## config.mk

```make
export PLATFORM = ihp-sg13g2
export DESIGN_NAME = wb_port_arbiter_flat
export DESIGN_NICKNAME = d
export VERILOG_FILES = /design/src/rtl/wb_port_arbiter_pkg.sv /design/src/rtl/wb_port_arbiter_if.sv /design/src/rtl/wb_port_arbiter_fifo.sv /design/src/rtl/wb_port_arbiter.sv /design/src/flat_wrapper.sv
export SDC_FILE = /design/constraint.sdc
export NUM_CORES = 1
export LEC_CHECK = 0
export BUFFER_PORTS_ARGS = -buffer_cell sg13g2_buf_2
export CAP_MARGIN = 20
export CORE_ASPECT_RATIO = 0.9
export CORE_MARGIN = 25
export CORE_UTILIZATION = 51
export DETAILED_ROUTE_END_ITERATION = 8
export PLACE_DENSITY = 0.79
export RECOVER_POWER = 100
export SKIP_LAST_GASP = 1
export SYNTH_ARGS = -nofsm -noshare
export SYNTH_HDL_FRONTEND = slang
export SYNTH_HIERARCHICAL = 1
export SYNTH_SLANG_ARGS = --single-unit
```

## constraint.sdc

```tcl
create_clock -name i_clk -period 1.8 [get_ports i_clk]
set_input_delay 0.09 -clock i_clk [delete_from_list [all_inputs] [get_ports i_clk]]
set_output_delay 0.09 -clock i_clk [all_outputs]
set_load 0.05 [all_outputs]
```

## src/rtl/wb_port_arbiter_pkg.sv

```systemverilog
// Shared types for the register-file write-port arbiter.
// Holds width defaults, the pending-entry record and the FSM states.
package wb_arb_pkg;

    localparam int DATA_WIDTH     = 32;
    localparam int REG_ADDR_WIDTH = 5;
    localparam int STARVE_LIMIT   = 4;

    typedef struct packed {
        logic                      valid;
        logic [REG_ADDR_WIDTH-1:0] waddr;
        logic [DATA_WIDTH-1:0]     wdata;
    } pend_entry_t;

    typedef enum logic [1:0] {
        IDLE,
        PEND,
        STARVE
    } arb_state_t;

    // Register 0 never creates a dependency.
    function automatic logic idx_hit(
        input logic [REG_ADDR_WIDTH-1:0] ent,
        input logic [REG_ADDR_WIDTH-1:0] idx
    );
        return (idx != '0) && (ent == idx);
    endfunction

endpackage

```

## src/rtl/wb_port_arbiter_if.sv

```systemverilog
// Bus bundle between the arbiter and its write-back, MDU,
// decode and register-file neighbours.
interface wb_arb_if import wb_arb_pkg::*; #(
    parameter int DW = DATA_WIDTH,
    parameter int AW = REG_ADDR_WIDTH
);

    logic          i_RegWriteW;
    logic [AW-1:0] i_WriteRegW;
    logic [DW-1:0] i_ResultW;

    logic          i_MduValid;
    logic          o_MduReady;
    logic [AW-1:0] i_MduReg;
    logic [DW-1:0] i_MduData;

    logic [AW-1:0] i_RsD;
    logic [AW-1:0] i_RtD;
    logic [AW-1:0] i_RdD;
    logic          o_PendHitD;

    logic          o_RegWrite;
    logic [AW-1:0] o_WriteReg;
    logic [DW-1:0] o_WriteData;
    logic          o_StallReq;
    logic [1:0]    o_PendCount;

    modport master (
        output i_RegWriteW, i_WriteRegW, i_ResultW,
        output i_MduValid, i_MduReg, i_MduData,
        output i_RsD, i_RtD, i_RdD,
        input  o_MduReady, o_PendHitD,
        input  o_RegWrite, o_WriteReg, o_WriteData,
        input  o_StallReq, o_PendCount
    );

    modport slave (
        input  i_RegWriteW, i_WriteRegW, i_ResultW,
        input  i_MduValid, i_MduReg, i_MduData,
        input  i_RsD, i_RtD, i_RdD,
        output o_MduReady, o_PendHitD,
        output o_RegWrite, o_WriteReg, o_WriteData,
        output o_StallReq, o_PendCount
    );

endinterface

```

## src/rtl/wb_port_arbiter_fifo.sv

```systemverilog
// Two-entry FIFO of MDU results waiting for a free write port.
// Exposes per-entry destinations so decode can check against them.
module wb_pending_fifo import wb_arb_pkg::*; (
    input  logic                      i_clk,
    input  logic                      i_rst,
    input  logic                      i_push,
    input  logic                      i_pop,
    input  pend_entry_t               i_entry,
    output pend_entry_t               o_head,
    output logic [1:0]                o_count,
    output logic [1:0]                o_count_nxt,
    output logic [1:0]                o_valid,
    output logic [REG_ADDR_WIDTH-1:0] o_waddr [2]
);

    pend_entry_t ent_q [2];
    pend_entry_t ent_d [2];
    logic        rd_q, rd_d;
    logic        wr;
    logic [1:0]  cnt_q, cnt_d;
    logic        push, pop;

    assign push = i_push && (cnt_q != 2'd2);
    assign pop  = i_pop && (cnt_q != 2'd0);
    assign wr   = rd_q ^ cnt_q[0];

    always_comb begin
        ent_d = ent_q;
        rd_d  = rd_q;
        if (pop) begin
            ent_d[rd_q].valid = 1'b0;
            rd_d = ~rd_q;
        end
        if (push) begin
            ent_d[wr] = i_entry;
        end
        cnt_d = cnt_q + {1'b0, push} - {1'b0, pop};
    end

    always_ff @(posedge i_clk) begin
        if (i_rst) begin
            for (int k = 0; k < 2; k++) begin
                ent_q[k] <= '0;
            end
            rd_q  <= 1'b0;
            cnt_q <= 2'd0;
        end else begin
            ent_q <= ent_d;
            rd_q  <= rd_d;
            cnt_q <= cnt_d;
        end
    end

    always_comb begin
        o_head      = ent_q[rd_q];
        o_count     = cnt_q;
        o_count_nxt = cnt_d;
        o_valid     = {ent_q[1].valid, ent_q[0].valid};
        o_waddr[0]  = ent_q[0].waddr;
        o_waddr[1]  = ent_q[1].waddr;
    end

endmodule

```

## src/rtl/wb_port_arbiter.sv

```systemverilog
// Register-file write-port arbiter: pipeline write-back has priority,
// buffered MDU results drain on free cycles, starvation requests a stall.
module wb_port_arbiter import wb_arb_pkg::*; #(
    parameter int DATA_WIDTH     = wb_arb_pkg::DATA_WIDTH,
    parameter int REG_ADDR_WIDTH = wb_arb_pkg::REG_ADDR_WIDTH,
    parameter int STARVE_LIMIT   = wb_arb_pkg::STARVE_LIMIT
) (
    input logic     i_clk,
    input logic     i_rst,
    wb_arb_if.slave bus
);

    localparam int            SW    = $clog2(STARVE_LIMIT + 1);
    localparam logic [SW-1:0] LIMIT = SW'(STARVE_LIMIT);

    arb_state_t                state_q, state_d;
    logic [SW-1:0]             starve_q, starve_d;
    logic [1:0]                cnt, cnt_nxt;
    logic [1:0]                ent_valid;
    logic [REG_ADDR_WIDTH-1:0] ent_waddr [2];
    pend_entry_t               head, push_ent;
    logic                      pipe_act, drain, push;
    logic                      ready, hit;
    logic [REG_ADDR_WIDTH-1:0] wr_addr;
    logic [DATA_WIDTH-1:0]     wr_data;

    assign ready    = (cnt != 2'd2);
    assign pipe_act = bus.i_RegWriteW && (bus.i_WriteRegW != '0);
    assign drain    = !pipe_act && head.valid && !i_rst;
    // Register-0 results are accepted but never stored.
    assign push     = bus.i_MduValid && ready &&
                      (bus.i_MduReg != '0) && !i_rst;
    assign push_ent = '{valid: 1'b1,
                        waddr: bus.i_MduReg,
                        wdata: bus.i_MduData};

    wb_pending_fifo u_fifo (
        .i_clk       (i_clk),
        .i_rst       (i_rst),
        .i_push      (push),
        .i_pop       (drain),
        .i_entry     (push_ent),
        .o_head      (head),
        .o_count     (cnt),
        .o_count_nxt (cnt_nxt),
        .o_valid     (ent_valid),
        .o_waddr     (ent_waddr)
    );

    always_comb begin
        wr_addr = '0;
        wr_data = '0;
        unique case (1'b1)
            pipe_act: begin
                wr_addr = bus.i_WriteRegW;
                wr_data = bus.i_ResultW;
            end
            drain: begin
                wr_addr = head.waddr;
                wr_data = head.wdata;
            end
            default: ;
        endcase
    end

    always_comb begin
        hit = 1'b0;
        for (int k = 0; k < 2; k++) begin
            if (ent_valid[k] &&
                (idx_hit(ent_waddr[k], bus.i_RsD) ||
                 idx_hit(ent_waddr[k], bus.i_RtD) ||
                 idx_hit(ent_waddr[k], bus.i_RdD))) begin
                hit = 1'b1;
            end
        end
    end

    always_comb begin
        starve_d = starve_q;
        if (drain || cnt_nxt == 2'd0) begin
            starve_d = '0;
        end else if (cnt != 2'd0 && starve_q != LIMIT) begin
            starve_d = starve_q + 1'b1;
        end

        state_d = state_q;
        unique case (state_q)
            IDLE:    if (push) state_d = PEND;
            PEND:    if (starve_d == LIMIT) state_d = STARVE;
            STARVE:  if (drain) state_d = PEND;
            default: state_d = IDLE;
        endcase
        if (cnt_nxt == 2'd0) begin
            state_d = IDLE;
        end
    end

    always_ff @(posedge i_clk) begin
        if (i_rst) begin
            state_q  <= IDLE;
            starve_q <= '0;
        end else begin
            state_q  <= state_d;
            starve_q <= starve_d;
        end
    end

    assign bus.o_RegWrite  = pipe_act || drain;
    assign bus.o_WriteReg  = wr_addr;
    assign bus.o_WriteData = wr_data;
    assign bus.o_MduReady  = ready;
    assign bus.o_PendHitD  = hit;
    assign bus.o_PendCount = cnt;
    assign bus.o_StallReq  = (state_q == STARVE);

endmodule

```

## src/flat_wrapper.sv

```systemverilog
// flat-port wrapper written by rule: the top's interface ports become plain ports
module wb_port_arbiter_flat import wb_arb_pkg::*;
#(
    parameter int DATA_WIDTH     = wb_arb_pkg::DATA_WIDTH,
    parameter int REG_ADDR_WIDTH = wb_arb_pkg::REG_ADDR_WIDTH,
    parameter int STARVE_LIMIT   = wb_arb_pkg::STARVE_LIMIT
)
  (i_clk, i_rst, bus_i_RegWriteW, bus_i_WriteRegW, bus_i_ResultW, bus_i_MduValid, bus_i_MduReg, bus_i_MduData, bus_i_RsD, bus_i_RtD, bus_i_RdD, bus_o_MduReady, bus_o_PendHitD, bus_o_RegWrite, bus_o_WriteReg, bus_o_WriteData, bus_o_StallReq, bus_o_PendCount);
  wb_arb_if #(.DW(32), .AW(5)) bus_i ();
  input logic i_clk;
  input logic i_rst;
  input wire logic [$bits(bus_i.i_RegWriteW)-1:0] bus_i_RegWriteW;
  input wire logic [$bits(bus_i.i_WriteRegW)-1:0] bus_i_WriteRegW;
  input wire logic [$bits(bus_i.i_ResultW)-1:0] bus_i_ResultW;
  input wire logic [$bits(bus_i.i_MduValid)-1:0] bus_i_MduValid;
  input wire logic [$bits(bus_i.i_MduReg)-1:0] bus_i_MduReg;
  input wire logic [$bits(bus_i.i_MduData)-1:0] bus_i_MduData;
  input wire logic [$bits(bus_i.i_RsD)-1:0] bus_i_RsD;
  input wire logic [$bits(bus_i.i_RtD)-1:0] bus_i_RtD;
  input wire logic [$bits(bus_i.i_RdD)-1:0] bus_i_RdD;
  output wire logic [$bits(bus_i.o_MduReady)-1:0] bus_o_MduReady;
  output wire logic [$bits(bus_i.o_PendHitD)-1:0] bus_o_PendHitD;
  output wire logic [$bits(bus_i.o_RegWrite)-1:0] bus_o_RegWrite;
  output wire logic [$bits(bus_i.o_WriteReg)-1:0] bus_o_WriteReg;
  output wire logic [$bits(bus_i.o_WriteData)-1:0] bus_o_WriteData;
  output wire logic [$bits(bus_i.o_StallReq)-1:0] bus_o_StallReq;
  output wire logic [$bits(bus_i.o_PendCount)-1:0] bus_o_PendCount;
  assign bus_i.i_RegWriteW = bus_i_RegWriteW;
  assign bus_i.i_WriteRegW = bus_i_WriteRegW;
  assign bus_i.i_ResultW = bus_i_ResultW;
  assign bus_i.i_MduValid = bus_i_MduValid;
  assign bus_i.i_MduReg = bus_i_MduReg;
  assign bus_i.i_MduData = bus_i_MduData;
  assign bus_i.i_RsD = bus_i_RsD;
  assign bus_i.i_RtD = bus_i_RtD;
  assign bus_i.i_RdD = bus_i_RdD;
  assign bus_o_MduReady = bus_i.o_MduReady;
  assign bus_o_PendHitD = bus_i.o_PendHitD;
  assign bus_o_RegWrite = bus_i.o_RegWrite;
  assign bus_o_WriteReg = bus_i.o_WriteReg;
  assign bus_o_WriteData = bus_i.o_WriteData;
  assign bus_o_StallReq = bus_i.o_StallReq;
  assign bus_o_PendCount = bus_i.o_PendCount;
  wb_port_arbiter #(.DATA_WIDTH(DATA_WIDTH), .REG_ADDR_WIDTH(REG_ADDR_WIDTH), .STARVE_LIMIT(STARVE_LIMIT)) u_core (.i_clk(i_clk), .i_rst(i_rst), .bus(bus_i));
endmodule
```

**After elaboration in Yosys (flattened, before gate mapping)**

Index checks and enable logic that the tools add are counted.

- Register bits after elaboration: 84
- Bits in latches: 0
- RAM bits: 0
- Memory bits (read-only): 0
- Bits of input ports: 93
- Output and inout port bits: 43
- Logic and storage cells: 93
- Memories: 0

- Add/sub/neg operators: 3
- Multipliers: 0
- Div/mod/pow operators: 0
- Order comparisons: 4
- Equality and inequality tests: 14
- Shift operators: 0
- Mux-type cells: 21
- Bitwise gates (word level): 4
- Reduce and logical (&&, ||, !) cells: 37

Operators by type and width:

| cell | number |
|---|---|
| $mux 38 | 5 |
| $bwmux 76 | 2 |
| $mux 76 | 2 |
| $demux 38 s1 | 2 |
| $pmux 32 s2 | 1 |
| $eq 5x5->1 | 6 |
| $reduce_bool 5->1 | 5 |
| $logic_and 1x1->1 | 19 |
| $pmux 5 s2 | 1 |
| $logic_or 1x1->1 | 6 |
| $mux 2 | 3 |
| $mux 3 | 2 |
| $pmux 2 s3 | 1 |
| $ge 2x2->1 const B | 2 |
| $logic_not 2->1 | 2 |
| $lt 2x1->1 const B | 2 |
| $ne 2x1->1 const B | 2 |
| $ne 2x2->1 const B | 2 |
| $not 1->2 | 2 |
| $add 3x1->3 const B | 1 |
| $eq 3x3->1 const B | 1 |
| $ne 3x3->1 const B | 1 |
| $reduce_and 3->1 | 1 |
| $add 2x1->2 | 1 |
| 9 further kinds | 11 |

**Depth between registers and ports, before layout**

Gate-level depths: netlist of run 1.

- Depth after elaboration: 14
- Mapped depth: 16
- Gate-level depth less buffers: 12

**Modules after synthesis**

The synthesis of run 1 kept the hierarchy.

Modules (own cells, without submodules):

| module | times used | cells each | area an instance (µm²) |
|---|---|---|---|
| wb_pending_fifo | 1 | 378 | 7843.5 |
| wb_port_arbiter | 1 | 223 | 2258.7 |

**Least setup slack after synthesis of run 1**

OpenSTA, ideal clock, no wires.

- Path kind: reg2reg
- Start: register u_core.u_fifo.rd_q
- End: register u_core.state_q[1]
- Arrival time: 1.699 ns
- Slack: -0.028 ns
- Stages on the path, launching flop included: 17
- Path buffers: 4
- Period minus slack after synthesis: 1.828 ns
- Cell sequence: dfrbpq_1 buf_8 buf_2 mux2_1 nor2b_1 buf_2 nand2b_1 inv_2 buf_1 nor2b_1 nand3b_1 nand2_1 nor2_1 a21oi_1 nand2b_1 or4_1 o21ai_1

RTL lines:

| element | RTL line | text |
|---|---|---|
| start, declared | wb_port_arbiter_fifo.sv:18 | `logic rd_q, rd_d;` |
| start signal, assigned | wb_port_arbiter_fifo.sv:49 | `rd_q <= rd_d;` |
| end signal, assigned | wb_port_arbiter.sv:103 | `state_q <= state_d;` |
| end, declared | wb_port_arbiter.sv:16 | `arb_state_t state_q, state_d;` |

**Worst setup path after layout of run 1**

- Start: input i_rst
- End: register u_core/u_fifo/ent_q[31] (netlist bit)

- Elaborated cells on any way between the ends: 8
- Classes of those cells: mux: 3; reduce/logical: 5

RTL lines:

| element | RTL line | text |
|---|---|---|
| start, declared | flat_wrapper.sv:11 | `input logic i_rst;` |
| $logic_not 1->1 | wb_port_arbiter.sv:32 | `(bus.i_MduReg != '0) && !i_rst;` |
| $logic_and 1x1->1 | wb_port_arbiter.sv:32 |  |
| named net u_core.push | wb_port_arbiter.sv:22 | `logic pipe_act, drain, push;` |
| $logic_and 1x1->1 | wb_port_arbiter_fifo.sv:23 | `assign push = i_push && (cnt_q != 2'd2);` |
| $mux 76 | wb_port_arbiter_fifo.sv:34 | `if (push) begin` |
| end signal, assigned | wb_port_arbiter_fifo.sv:48 | `ent_q <= ent_d;` |
| end, declared | wb_port_arbiter_fifo.sv:16 | `pend_entry_t ent_q [2];` |

The timed path passes the listed nets, and every way through them passes these cells.
A chain may end at the register's enable or synchronous reset.

==> results.md, run 1 <==
* Run status: finished, violations left
* Violations in the final reports: fanout limit
* Launching element type of the critical path: input pin
* Post-CTS setup-driven buffer insertion count at 0
* DRC marker count from the first detailed-route iteration at 295
* Crit-path most repeated cell: buf_2
* Later-pin clock latency in the skew report at 0.29 ns
* Cell area after synthesis at 10100 um^2
* Ports placed on the boundary at 136
* Net count, final at 938
* Number of vias in the routed layout at 4702
* Antenna diode count at 0
* Pwr Total at 5.162 mW
* Count of standard-cell rows at 34
* Max-capacitance violation count at 0
* Flop2flop setup slack at 0.16 ns
* Most frequent cells in the layout: nor2b_1 (122), buf_2 (115), mux2_1 (106)
* Detail Placement HPWL at 17610 um
* Launching element of the worst setup path: i_rst
* Slowest cell on the critical path: dlygate4sd3_1
* Number of flip-flops and latches in the synthesized netlist at 84
* First-pass GRT wire length at 33450 um
* Global placement routability congestion at 0.5562
* Clock H-tree levels at 4
* Startpoint of the worst register-to-register path: u_core/u_fifo/o_count[0]
* Synthesis-to-layout area growth at 23.96%
* Aggregate global-route resource usage at 8.010%
* Crit Path Category: input pin to flip-flop
* Die Span X at 198.4 um
* Worst hold path depth at 3
* Critical path capture point type: flip-flop
* PwrDens at 412.2 nW/um^2
* End of the worst register-to-register path: u_core/u_fifo/ent_q[31]
* CTS Sinks at 84
* Number of buffers created by CTS at 17
* CP Depth at 9
* Commonest non-fill, non-tap cell in the layout: nor2b_1
* Required time reported for the critical path endpoint at 1.97 ns
* Fmax at 0.5995 GHz
* Crit path max-delay family: buffers and inverters
* Fin. Hold Viols at 0
* Number of warnings reported in the yosys synthesis log at 5
* Path depth of the worst reg2reg path at 7
* Syn Area/Cell at 16.81 um^2
* Fin Clk Skew at 0.006667 ns
* Via-per-instance ratio at 5.499
* Distinct cell type count after synthesis at 36
* Number of filler cells placed in the layout at 969
* Worst hold-check path type: input pin to flip-flop
* CTS tree: built
* Count of final max-slew check failures at 0
* Final global-route overflow total at 0
* CTS Buffer Depth at 2
* Tapcell count at 0
* Sequential cell area fraction in the yosys report at 40.73%
* Clock-pin slew on the worst setup and hold paths at 0.03 ns
* Initial standard-cell utilization of the core at 53.17%
* Biggest fanout along the worst timing path at 8
* Max-slew headroom at the worst pin at 88.67%
* Routed len/inst at 25.31 um
* Series of cell instances along the critical path: dlygate4sd3_1 > buf_2 > nand2b_1 > a221oi_1 > nor2b_1 > a22oi_1 > buf_1 > buf_2 > mux2_2
* Period utilisation layout at 92.67%
* Detailed Routing Iterations Pass 1 at 4
* Max stage delay on crit path at 0.36 ns
* Number of standard cells after synthesis at 601
* Setup total negative slack at 0 ns
* Antenna violations before repair at 0
* Aggregate routed wire length at 21640 um
* Slew at the pin closest to its max-slew limit at 0.2842 ns
* Max-fanout violation count at 1
* IO Port Bufs at 135
* Area of the die at 36400 um^2
* Shortest period the worst path allows at 1.668 ns
* Termination of the worst setup path: u_core/u_fifo/ent_q[31]
* Peak supply drop at 4.052 mV
* Worst endpoint data arrival time at 1.84 ns
* Die extent in y at 183.5 um
* Share of final-layout standard cells stronger than drive strength 1 at 17.54%
* Standby leakage power at 478.9 nW
* Vias in the first global route at 4891
* Clock root buffer: buf_8
* Buf/Inv on CP at 4
* Pin count of the biggest net entering global routing at 17
* Core Box Area at 19000 um^2
* Total of endpoints with negative setup slack in the final report at 0
* Number of remaining DRC errors at 0
* Routed Antenna Nets at 0
-- flip-flops by register name, summed over array words and instances (netlist names) --
| name | cells |
|---|---|
| u_core/starve_q | 3 |
| u_core/u_fifo/o_waddr | 10 |
| u_core/u_fifo/o_count | 2 |
| u_core/state_q | 2 |
| u_core/u_fifo/rd_q | 1 |
| u_core/u_fifo/ent_q | 64 |
| u_core/u_fifo/o_valid | 2 |
-- report_power, final --
part | internal [mW] | switching (mW)
Combinational | 0.256 | 0.305
Clock | 1.35 | 0.610
Sequential | 2.61 | 0.0300
-- worst reg2reg max path: cells and delay by family (launching register included) --
| family | cells | stage delay [ns] |
|---|---|---|
| flops | 1 | 0.23 |
| buf+inv | 3 | 0.48 |
| compound gates | 2 | 0.44 |
| mux | 1 | 0.17 |
| simple gates | 1 | 0.21 |
-- repair_timing --
action	in CTS	in global routing
resized for setup	6	7
endpoints found under the hold margin	2	0
gates cloned	0	0
pin swaps	0	0
endpoints found under the setup margin	16	9
hold buffers	1	0
-- routing by layer --
metal   part of all wire [%]  global-route usage, %  wire, um
Metal5                     0                      0         0
Metal4                   2.5                      0       532
Metal3                    44                  12.48      9511
Metal2                    54                  20.42     11590
-- cells by family (layout without fill, tap and decap cells) --
| kind of cell | after synthesis | count (layout) | synth area share [%] |
|---|---|---|---|
| mux | 114 | 114 | 20.62 |
| simple gates | 241 | 241 | 20.69 |
| xor+xnor | 30 | 30 | 4.310 |
| flops | 84 | 84 | 40.73 |
| buf+inv | 68 | 239 | 7.436 |
| compound gates | 62 | 62 | 6.067 |
| other cells | 2 | 85 | 0.1437 |
-- how the worst min path moves through the flow --
| stage | from | to | slack, ns |
|---|---|---|---|
| 2_1_floorplan | i_rst | u_core/state_q[0] | 0.22 |
| 3_3_place_gp | i_rst | u_core/u_fifo/rd_q | 0.28 |
| 3_5_place_dp | i_rst | u_core/u_fifo/rd_q | 0.28 |
| 4_1_cts | bus_i_MduData[15] | u_core/u_fifo/ent_q[15] | 0.05 |
| 5_1_grt | bus_i_MduData[20] | u_core/u_fifo/ent_q[20] | 0.05 |
| 6_report | bus_i_MduData[15] | u_core/u_fifo/ent_q[53] | 0.07 |
-- cells in the mapped netlist (all sizes together) --
cell / number / area [um^2]
a21o: 2 / 25.40
a21oi: 9 / 87.09
a221oi: 4 / 58.06
a22oi: 9 / 97.64
and2: 2 / 18.14
and3: 1 / 12.70
buf: 53 / 667.7
dfrbpq: 84 / 4115
inv: 15 / 83.46
mux2: 114 / 2083
nand2: 73 / 529.8
nand2b: 6 / 54.43
nand3: 2 / 18.14
nand3b: 2 / 25.40
nand4: 4 / 43.55
nor2: 10 / 76.20
nor2b: 122 / 1110
nor3: 7 / 63.50
nor4: 6 / 76.20
o21ai: 38 / 344.7
or2: 5 / 47.17
or4: 1 / 14.52
tiehi: 2 / 14.52
xnor2: 11 / 159.7
xor2: 19 / 275.8
-- through the flow --
step / hold WS [ns] / area, um^2 / std cells / utilization (%) / setup WS, ns
floorplan: 0.2236 / 10710 / 684 / - / 0.009565
global placement: 0.2809 / 11720 / 825 / 61.70 / 0.2188
detailed placement: 0.2834 / 11720 / 825 / 61.70 / 0.1447
CTS: 0.05317 / 12560 / 855 / 66.13 / 0.03068
global route: 0.05484 / 12520 / 855 / 65.91 / -0.0001441
finish: 0.07195 / 12520 / 855 / 65.91 / 0.1320
-- layout make-up --
type / instances / area, um^2 / area share [%]
sequential: 84 / 4115 / 32.86
clock buffer: 17 / 749.3 / 5.984
clock inverter: 12 / 65.32 / 0.5216
tie: 85 / 616.9 / 4.926
timing repair buffer: 195 / 1677 / 13.39
inverter: 15 / 81.65 / 0.6520
multi-input combinational: 447 / 5218 / 41.67
Power figures use the tool's default switching activity.
==> run 2, diff against run 1 <==
Settings changed: CORE_UTILIZATION 51 to 56, PLACE_DENSITY 0.79 to 0.82.
Clock period 1.8 ns to 1.9 ns, I/O delays scaled along.
==> results.md, run 2 (synthesis results as in run 1) <==
* Run status: finished, violations left
* Violations in the final reports: fanout limit
* Sequential share of power at 51.2%
* Share of total power in the clock network at 38.0%
* Synthesis-to-layout area growth at 23.47%
* Ports placed on the boundary at 136
* Fmax at 0.5629 GHz
* Path depth of the worst reg2reg path at 12
* CTS Buffer Depth at 2
* Max-fanout violation count at 1
* Launching element type of the critical path: flip-flop
* Core Box Area at 17600 um^2
* Startpoint of the worst register-to-register path: u_core/u_fifo/rd_q
* Max-capacitance violation count at 0
* Initial standard-cell utilization of the core at 57.39%
* Gate power share at 10.8%
* Detailed Routing Iterations Pass 1 at 4
* Global placement routability congestion at 0.5690
* IO Port Bufs at 135
* Launching element of the worst setup path: u_core/u_fifo/rd_q
* Shortest period the worst path allows at 1.777 ns
* Worst Setup Slack post-DPL at 0.09509 ns
* Required time reported for the critical path endpoint at 1.80 ns
* Vias in the first global route at 4989
* Tapcell count at 0
* Pin count of the biggest net entering global routing at 17
* Flop2flop setup slack at 0.17 ns
* Clock-pin slew on the worst setup and hold paths at 0.03 ns
* Share of the core filled with cells at 70.86%
* Peak supply drop at 3.438 mV
* Count of standard-cell rows at 33
* Number of vias in the routed layout at 4712
* PwrDens at 392.0 nW/um^2
* Critical path capture point type: primary output
* Max-slew headroom at the worst pin at 85.61%
* Via-per-instance ratio at 5.518
* Antenna diode count at 0
* Internal power contribution at 3.990 mW
* Setup total negative slack at 0 ns
* Worst-case hold slack at 0.06631 ns
* Area of the die at 33990 um^2
* Number of remaining DRC errors at 0
* Total of endpoints with negative setup slack in the final report at 0
* Final std cells w/o fill at 854
* Net count, final at 937
* DP Cell Count at 823
* Clock H-tree levels at 4
* Share of final-layout standard cells stronger than drive strength 1 at 16.16%
* Final global-route overflow total at 0
* Count of final max-slew check failures at 0
* Largest register FFs at 64
* Clock root buffer: buf_8
* CTS Sinks at 84
* Sw frac at 18.40%
* Worst hold-check path type: input pin to flip-flop
* Later-pin clock latency in the skew report at 0.29 ns
* Number of buffers created by CTS at 17
* End of the worst register-to-register path: u_core/state_q[1]
* Biggest fanout along the worst timing path at 8
* Largest register by flop count: u_core/u_fifo/ent_q
* Die Span X at 191.6 um
* Crit Path Category: flip-flop to primary output
* Slew at the pin closest to its max-slew limit at 0.3608 ns
* Unrepaired setup endpoints after global routing: true
* Post-layout worst setup margin at 0.1234 ns
* Fin Clk Skew at 0.005127 ns
* Most frequent cells in the layout: nor2b_1 (122), mux2_1 (106), buf_2 (105)
* Worst endpoint data arrival time at 1.68 ns
* Aggregate global-route resource usage at 8.437%
* Switch Pwr at 0.8996 mW
* CTS tree: built
* First-pass GRT wire length at 32930 um
* DRC marker count from the first detailed-route iteration at 312
* Antenna violations before repair at 0
* Die extent in y at 177.4 um
* Commonest non-fill, non-tap cell in the layout: nor2b_1
* Aggregate routed wire length at 21490 um
* Period utilisation layout at 93.50%
* Routed len/inst at 25.16 um
* Termination of the worst setup path: bus_o_WriteData[14]
* Hold_buf cts at 0
* Routed Antenna Nets at 0
* Standby leakage power at 400.5 nW
* Detail Placement HPWL at 17480 um
* Fin. Hold Viols at 0
[run 2: cell count changes in the layout (fill, tap and decap cells not counted)]
cell / previous run / this run
buf_1: 73 / 85
buf_2: 115 / 105
buf_4: 6 / 4
dlygate4sd3_1: 1 / 0
[run 2: worst min-delay path by stage]
stage / from / endpoint / slack, ns / cells past startpoint
finish: i_rst / u_core/state_q[0] / 0.07 / 4
global route: i_rst / u_core/state_q[0] / 0.04 / 4
CTS: i_rst / u_core/state_q[0] / 0.05 / 4
detailed placement: u_core/state_q[0] / u_core/state_q[1] / 0.34 / 2
global placement: u_core/state_q[0] / u_core/state_q[1] / 0.33 / 2
floorplan: i_rst / u_core/state_q[0] / 0.23 / 3
[run 2: metrics by stage]
stage                     instance area, um^2  total power [mW]
final                                   12470             4.890
after global routing                    12470             5.039
after CTS                               12510             4.917
after detailed placement                11680             3.049
after global placement                  11680             3.031
after floorplan                         10710             2.903
[run 2: cell type report]
cell class              count  area [um^2]
tie cells                  85        616.9
fillers                   838         5129
clock inverters            12        65.32
multi-input cells         447         5218
repair buffers            194         1628
flip-flops and latches     84         4115
clock buffers              17        749.3
inverters                  15        81.65
[run 2: repair_timing]
item | 4_1_cts | 5_1_grt
pin swaps | 0 | 1
endpoints found under the hold margin | 0 | 0
setup endpoints to repair | 8 | 15
setup buffers | 0 | 2
gates resized for setup | 5 | 7
[run 2: power by group through the flow]
stage | clock (mW) | sequential, mW | combinational [mW]
2_1_floorplan | 0 | 2.51 | 0.389
3_3_place_gp | 0 | 2.52 | 0.508
3_5_place_dp | 0 | 2.52 | 0.525
4_1_cts | 1.89 | 2.50 | 0.528
5_1_grt | 1.96 | 2.51 | 0.570
6_report | 1.86 | 2.50 | 0.527
[run 2: metal layers]
layer | share of wire [%] | track usage [%] | vias up | routed length [um]
Metal1 | - | - | 2472 | -
Metal2 | 54 | 21.33 | 2114 | 11640
Metal3 | 43 | 13.18 | 124 | 9228
Metal5 | 0.0093 | 0 | - | 2
Metal4 | 2.9 | 0.1723 | 2 | 623
[run 2: worst max-delay path, cell delays in order (launching register included)]
cell      delay (ns)
dfrbpq_1        0.23
buf_2           0.16
buf_2           0.16
buf_2           0.17
buf_1           0.19
mux2_1          0.15
nand2_1         0.06
o21ai_1         0.11
buf_4           0.16
==> run 3, diff against run 2 <==
Settings changed: ABC_AREA from default to 1, CAP_MARGIN 20 to 10, CORE_UTILIZATION 56 to 57, PLACE_DENSITY 0.82 to 0.83.
==> results.md, run 3 <==
* Max-fanout violation count at 1
* Sequential share of power at 50.7%
* Distinct cell type count after synthesis at 28
* Launching element type of the critical path: flip-flop
* IO Port Bufs at 135
* Routed wl Metal3 at 9336 um
* Area of the die at 34600 um^2
* Clock H-tree levels at 4
* Antenna violations before repair at 0
* Max-slew headroom at the worst pin at 85.85%
* Max-capacitance violation count at 0
* Later-pin clock latency in the skew report at 0.29 ns
* Commonest non-fill, non-tap cell in the layout: nor2_1
* Series of cell instances along the critical path: buf_1 > buf_2 > buf_2 > buf_2 > mux2_1 > nand2_2 > o21ai_1 > buf_2
* Worst endpoint data arrival time at 1.63 ns
* Slowest cell on the critical path: dfrbpq_1
* Top flip-flop cell by instance count after synthesis: dfrbpq_1
* Share of total power in the clock network at 36.9%
* CTS Buffer Depth at 2
* Number of buffers created by CTS at 17
* Share of final-layout standard cells stronger than drive strength 1 at 19.35%
* Internal power contribution at 4.038 mW
* DR top layer: Metal5
* Antenna diode count at 0
* Peak supply drop at 8.932 mV
* Count of standard-cell rows at 33
* Routed Antenna Nets at 0
* Net count, final at 1137
* Sequential cell area fraction in the yosys report at 39.06%
* Most common cell in the synthesized netlist: nor2_1
* Number of standard cells after synthesis at 791
* Crit path max-delay family: buffers and inverters
* Shortest period the worst path allows at 1.727 ns
* Required time reported for the critical path endpoint at 1.80 ns
* Worst hold-check path type: input pin to flip-flop
* Final global-route overflow total at 0
* Max stage delay on crit path at 0.20 ns
* Routed len/inst at 21.28 um
* Unrepaired setup endpoints after global routing: true
* Clock root buffer: buf_8
* Die extent in y at 179.0 um
* Total of endpoints with negative setup slack in the final report at 0
* Biggest fanout along the worst timing path at 8
* Count of final max-slew check failures at 0
* Largest register by flop count: u_core/u_fifo/ent_q
* Largest cells by area after synthesis: dfrbpq_1 (39%), nor2_1 (12%), nand2_1 (7.8%), nand3_1 (7.7%), mux2_1 (6.4%)
* Gate power share at 12.4%
* Hold wc startpoint: bus_i_MduData[7]
* Syn Area/Cell at 13.32 um^2
* Most frequent cells in the layout: nor2_1 (177), buf_2 (146), nand2_1 (113)
* Largest area contributor in the synthesized netlist: dfrbpq_1
* Post-synth top area share at 39.06%
* Switch Pwr at 1.016 mW
* CTS tree: built
* Path depth of the worst reg2reg path at 13
* Number of filler cells placed in the layout at 910
* DRC marker count from the first detailed-route iteration at 344
* Core Box Area at 17780 um^2
* Leading cell types by count after synthesis: nor2_1 (177), nand2_1 (113), inv_1 (95)
* Fin Clk Skew at 0.002387 ns
* Crit Path Category: flip-flop to primary output
* Cell area after synthesis at 10540 um^2
* Post-route Metal2 wirelength at 12370 um
* Number of vias in the routed layout at 5339
* CTS Sinks at 84
* Critical path capture point type: primary output
* Global placement routability congestion at 0.5449
* Via-per-instance ratio at 5.065
* Startpoint of the worst register-to-register path: u_core/u_fifo/o_count[1]
* Worst hold path depth at 5
* Synthesis-to-layout area growth at 22.94%
* Run status: finished, violations left
* Post-route cell area at 12950 um^2
* First-pass GRT wire length at 35060 um
* Metal4 WL post-DR at 697 um
* Dpl cell area at 12060 um^2
* Aggregate routed wire length at 22420 um
* Detail Placement HPWL at 17760 um
* Die Span X at 193.3 um
* Worst Hold Path EP: u_core/u_fifo/ent_q[7]
* Number of flip-flops and latches in the synthesized netlist at 84
* Sw frac at 20.10%
* PwrDens at 390.2 nW/um^2
* Flop2flop setup slack at 0.22 ns
* Final std cells w/o fill at 1054
* DP Cell Count at 1018
* Violations in the final reports: fanout limit
* Number of remaining DRC errors at 0
* Aggregate global-route resource usage at 8.894%
* Setup total negative slack at 0 ns
* Clock-pin slew on the worst setup and hold paths at 0.03 ns
* Number of warnings reported in the yosys synthesis log at 5
* Pin count of the biggest net entering global routing at 17
* Vias in the first global route at 5472
* Buf/Inv on CP at 5
* Standby leakage power at 365.3 nW
* End of the worst register-to-register path: u_core/u_fifo/ent_q[59]
* Slew at the pin closest to its max-slew limit at 0.3549 ns
* Period utilisation layout at 90.92%
* Fmax at 0.5789 GHz
* Initial standard-cell utilization of the core at 59.25%
* Fin. Hold Viols at 0
* Tapcell count at 0
* Largest register FFs at 64
* Detailed Routing Iterations Pass 1 at 5
* Ports placed on the boundary at 136
* Crit-path most repeated cell: buf_2
[run 3: metrics by stage]
| stage | power (mW) | setup slack [ns] | hold WS [ns] | utilization, % |
|---|---|---|---|---|
| 2_1_floorplan | 3.030 | 0.1033 | 0.1537 | - |
| 3_3_place_gp | 3.181 | 0.2739 | 0.2891 | 67.80 |
| 3_5_place_dp | 3.193 | 0.2426 | 0.2825 | 67.80 |
| 4_1_cts | 5.061 | -0.004799 | 0.06151 | 72.49 |
| 5_1_grt | 5.225 | -0.0002425 | 0.07347 | 72.84 |
| 6_report | 5.054 | 0.1725 | 0.07691 | 72.84 |
[run 3: cells by family (layout without fill, tap and decap cells)]
logic type                Yosys count  after routing  synth area share (%)
and+or+nand+nor                   433            433                 32.89
buffers and inverters             156            336                 12.88
DFF                                84             84                 39.06
AOI/OAI and AO/OA                  46             46                 4.116
muxes                              37             37                 6.372
xor gates and xnor gates           33             33                 4.546
other                               2             85                0.1378
[run 3: how the worst max path moves through the flow]
stage | to | depth (start not counted) | slack, ns | from
finish | bus_o_WriteData[1] | 8 | 0.17 | u_core/u_fifo/rd_q
global route | u_core/u_fifo/ent_q[25] | 13 | -0.0002 | u_core/u_fifo/o_count[1]
CTS | bus_o_WriteData[1] | 11 | -0.005 | u_core/u_fifo/o_valid[0]
detailed placement | u_core/u_fifo/ent_q[55] | 13 | 0.24 | u_core/u_fifo/o_count[1]
global placement | u_core/u_fifo/ent_q[55] | 13 | 0.27 | u_core/u_fifo/o_count[1]
floorplan | u_core/state_q[1] | 19 | 0.10 | u_core/u_fifo/rd_q
[run 3: layout make-up]
class	instances	area (um^2)	share of cell area, %
Clock buffer	17	749.3	5.785
Clock inverter	12	65.32	0.5043
Inverter	98	542.5	4.188
Multi-Input combinational cell	549	5049	38.98
Sequential cell	84	4115	31.77
Tie cell	85	616.9	4.763
Timing Repair Buffer	209	1814	14.01
[run 3: timing repair]
action,in CTS,in global routing
setup endpoints to repair,13,41
hold endpoints to repair,3,0
resized for setup,2,8
hold buffers,1,0
pin swaps,0,1
setup buffers,0,6
[run 3: routing by layer]
layer	vias up	global-route usage, %
Metal1	2936	-
Metal2	2293	23.24
Metal3	107	13.30
Metal4	3	0.1702
Metal5	-	0
[run 3: worst min-delay path: stages]
cell and delay (ns):
buf_2 0.06, inv_1 0.04, nand3_1 0.08, nand2_1 0.04, nor2_1 0.03
[run 3: power groups by stage]
| stage | Combinational, mW | Clock, mW | Sequential (mW) |
|---|---|---|---|
| after global placement | 0.602 | 0 | 2.58 |
| after CTS | 0.620 | 1.88 | 2.56 |
| final | 0.628 | 1.87 | 2.56 |
| after floorplan | 0.466 | 0 | 2.56 |
| after global routing | 0.699 | 1.96 | 2.57 |
| after detailed placement | 0.613 | 0 | 2.58 |
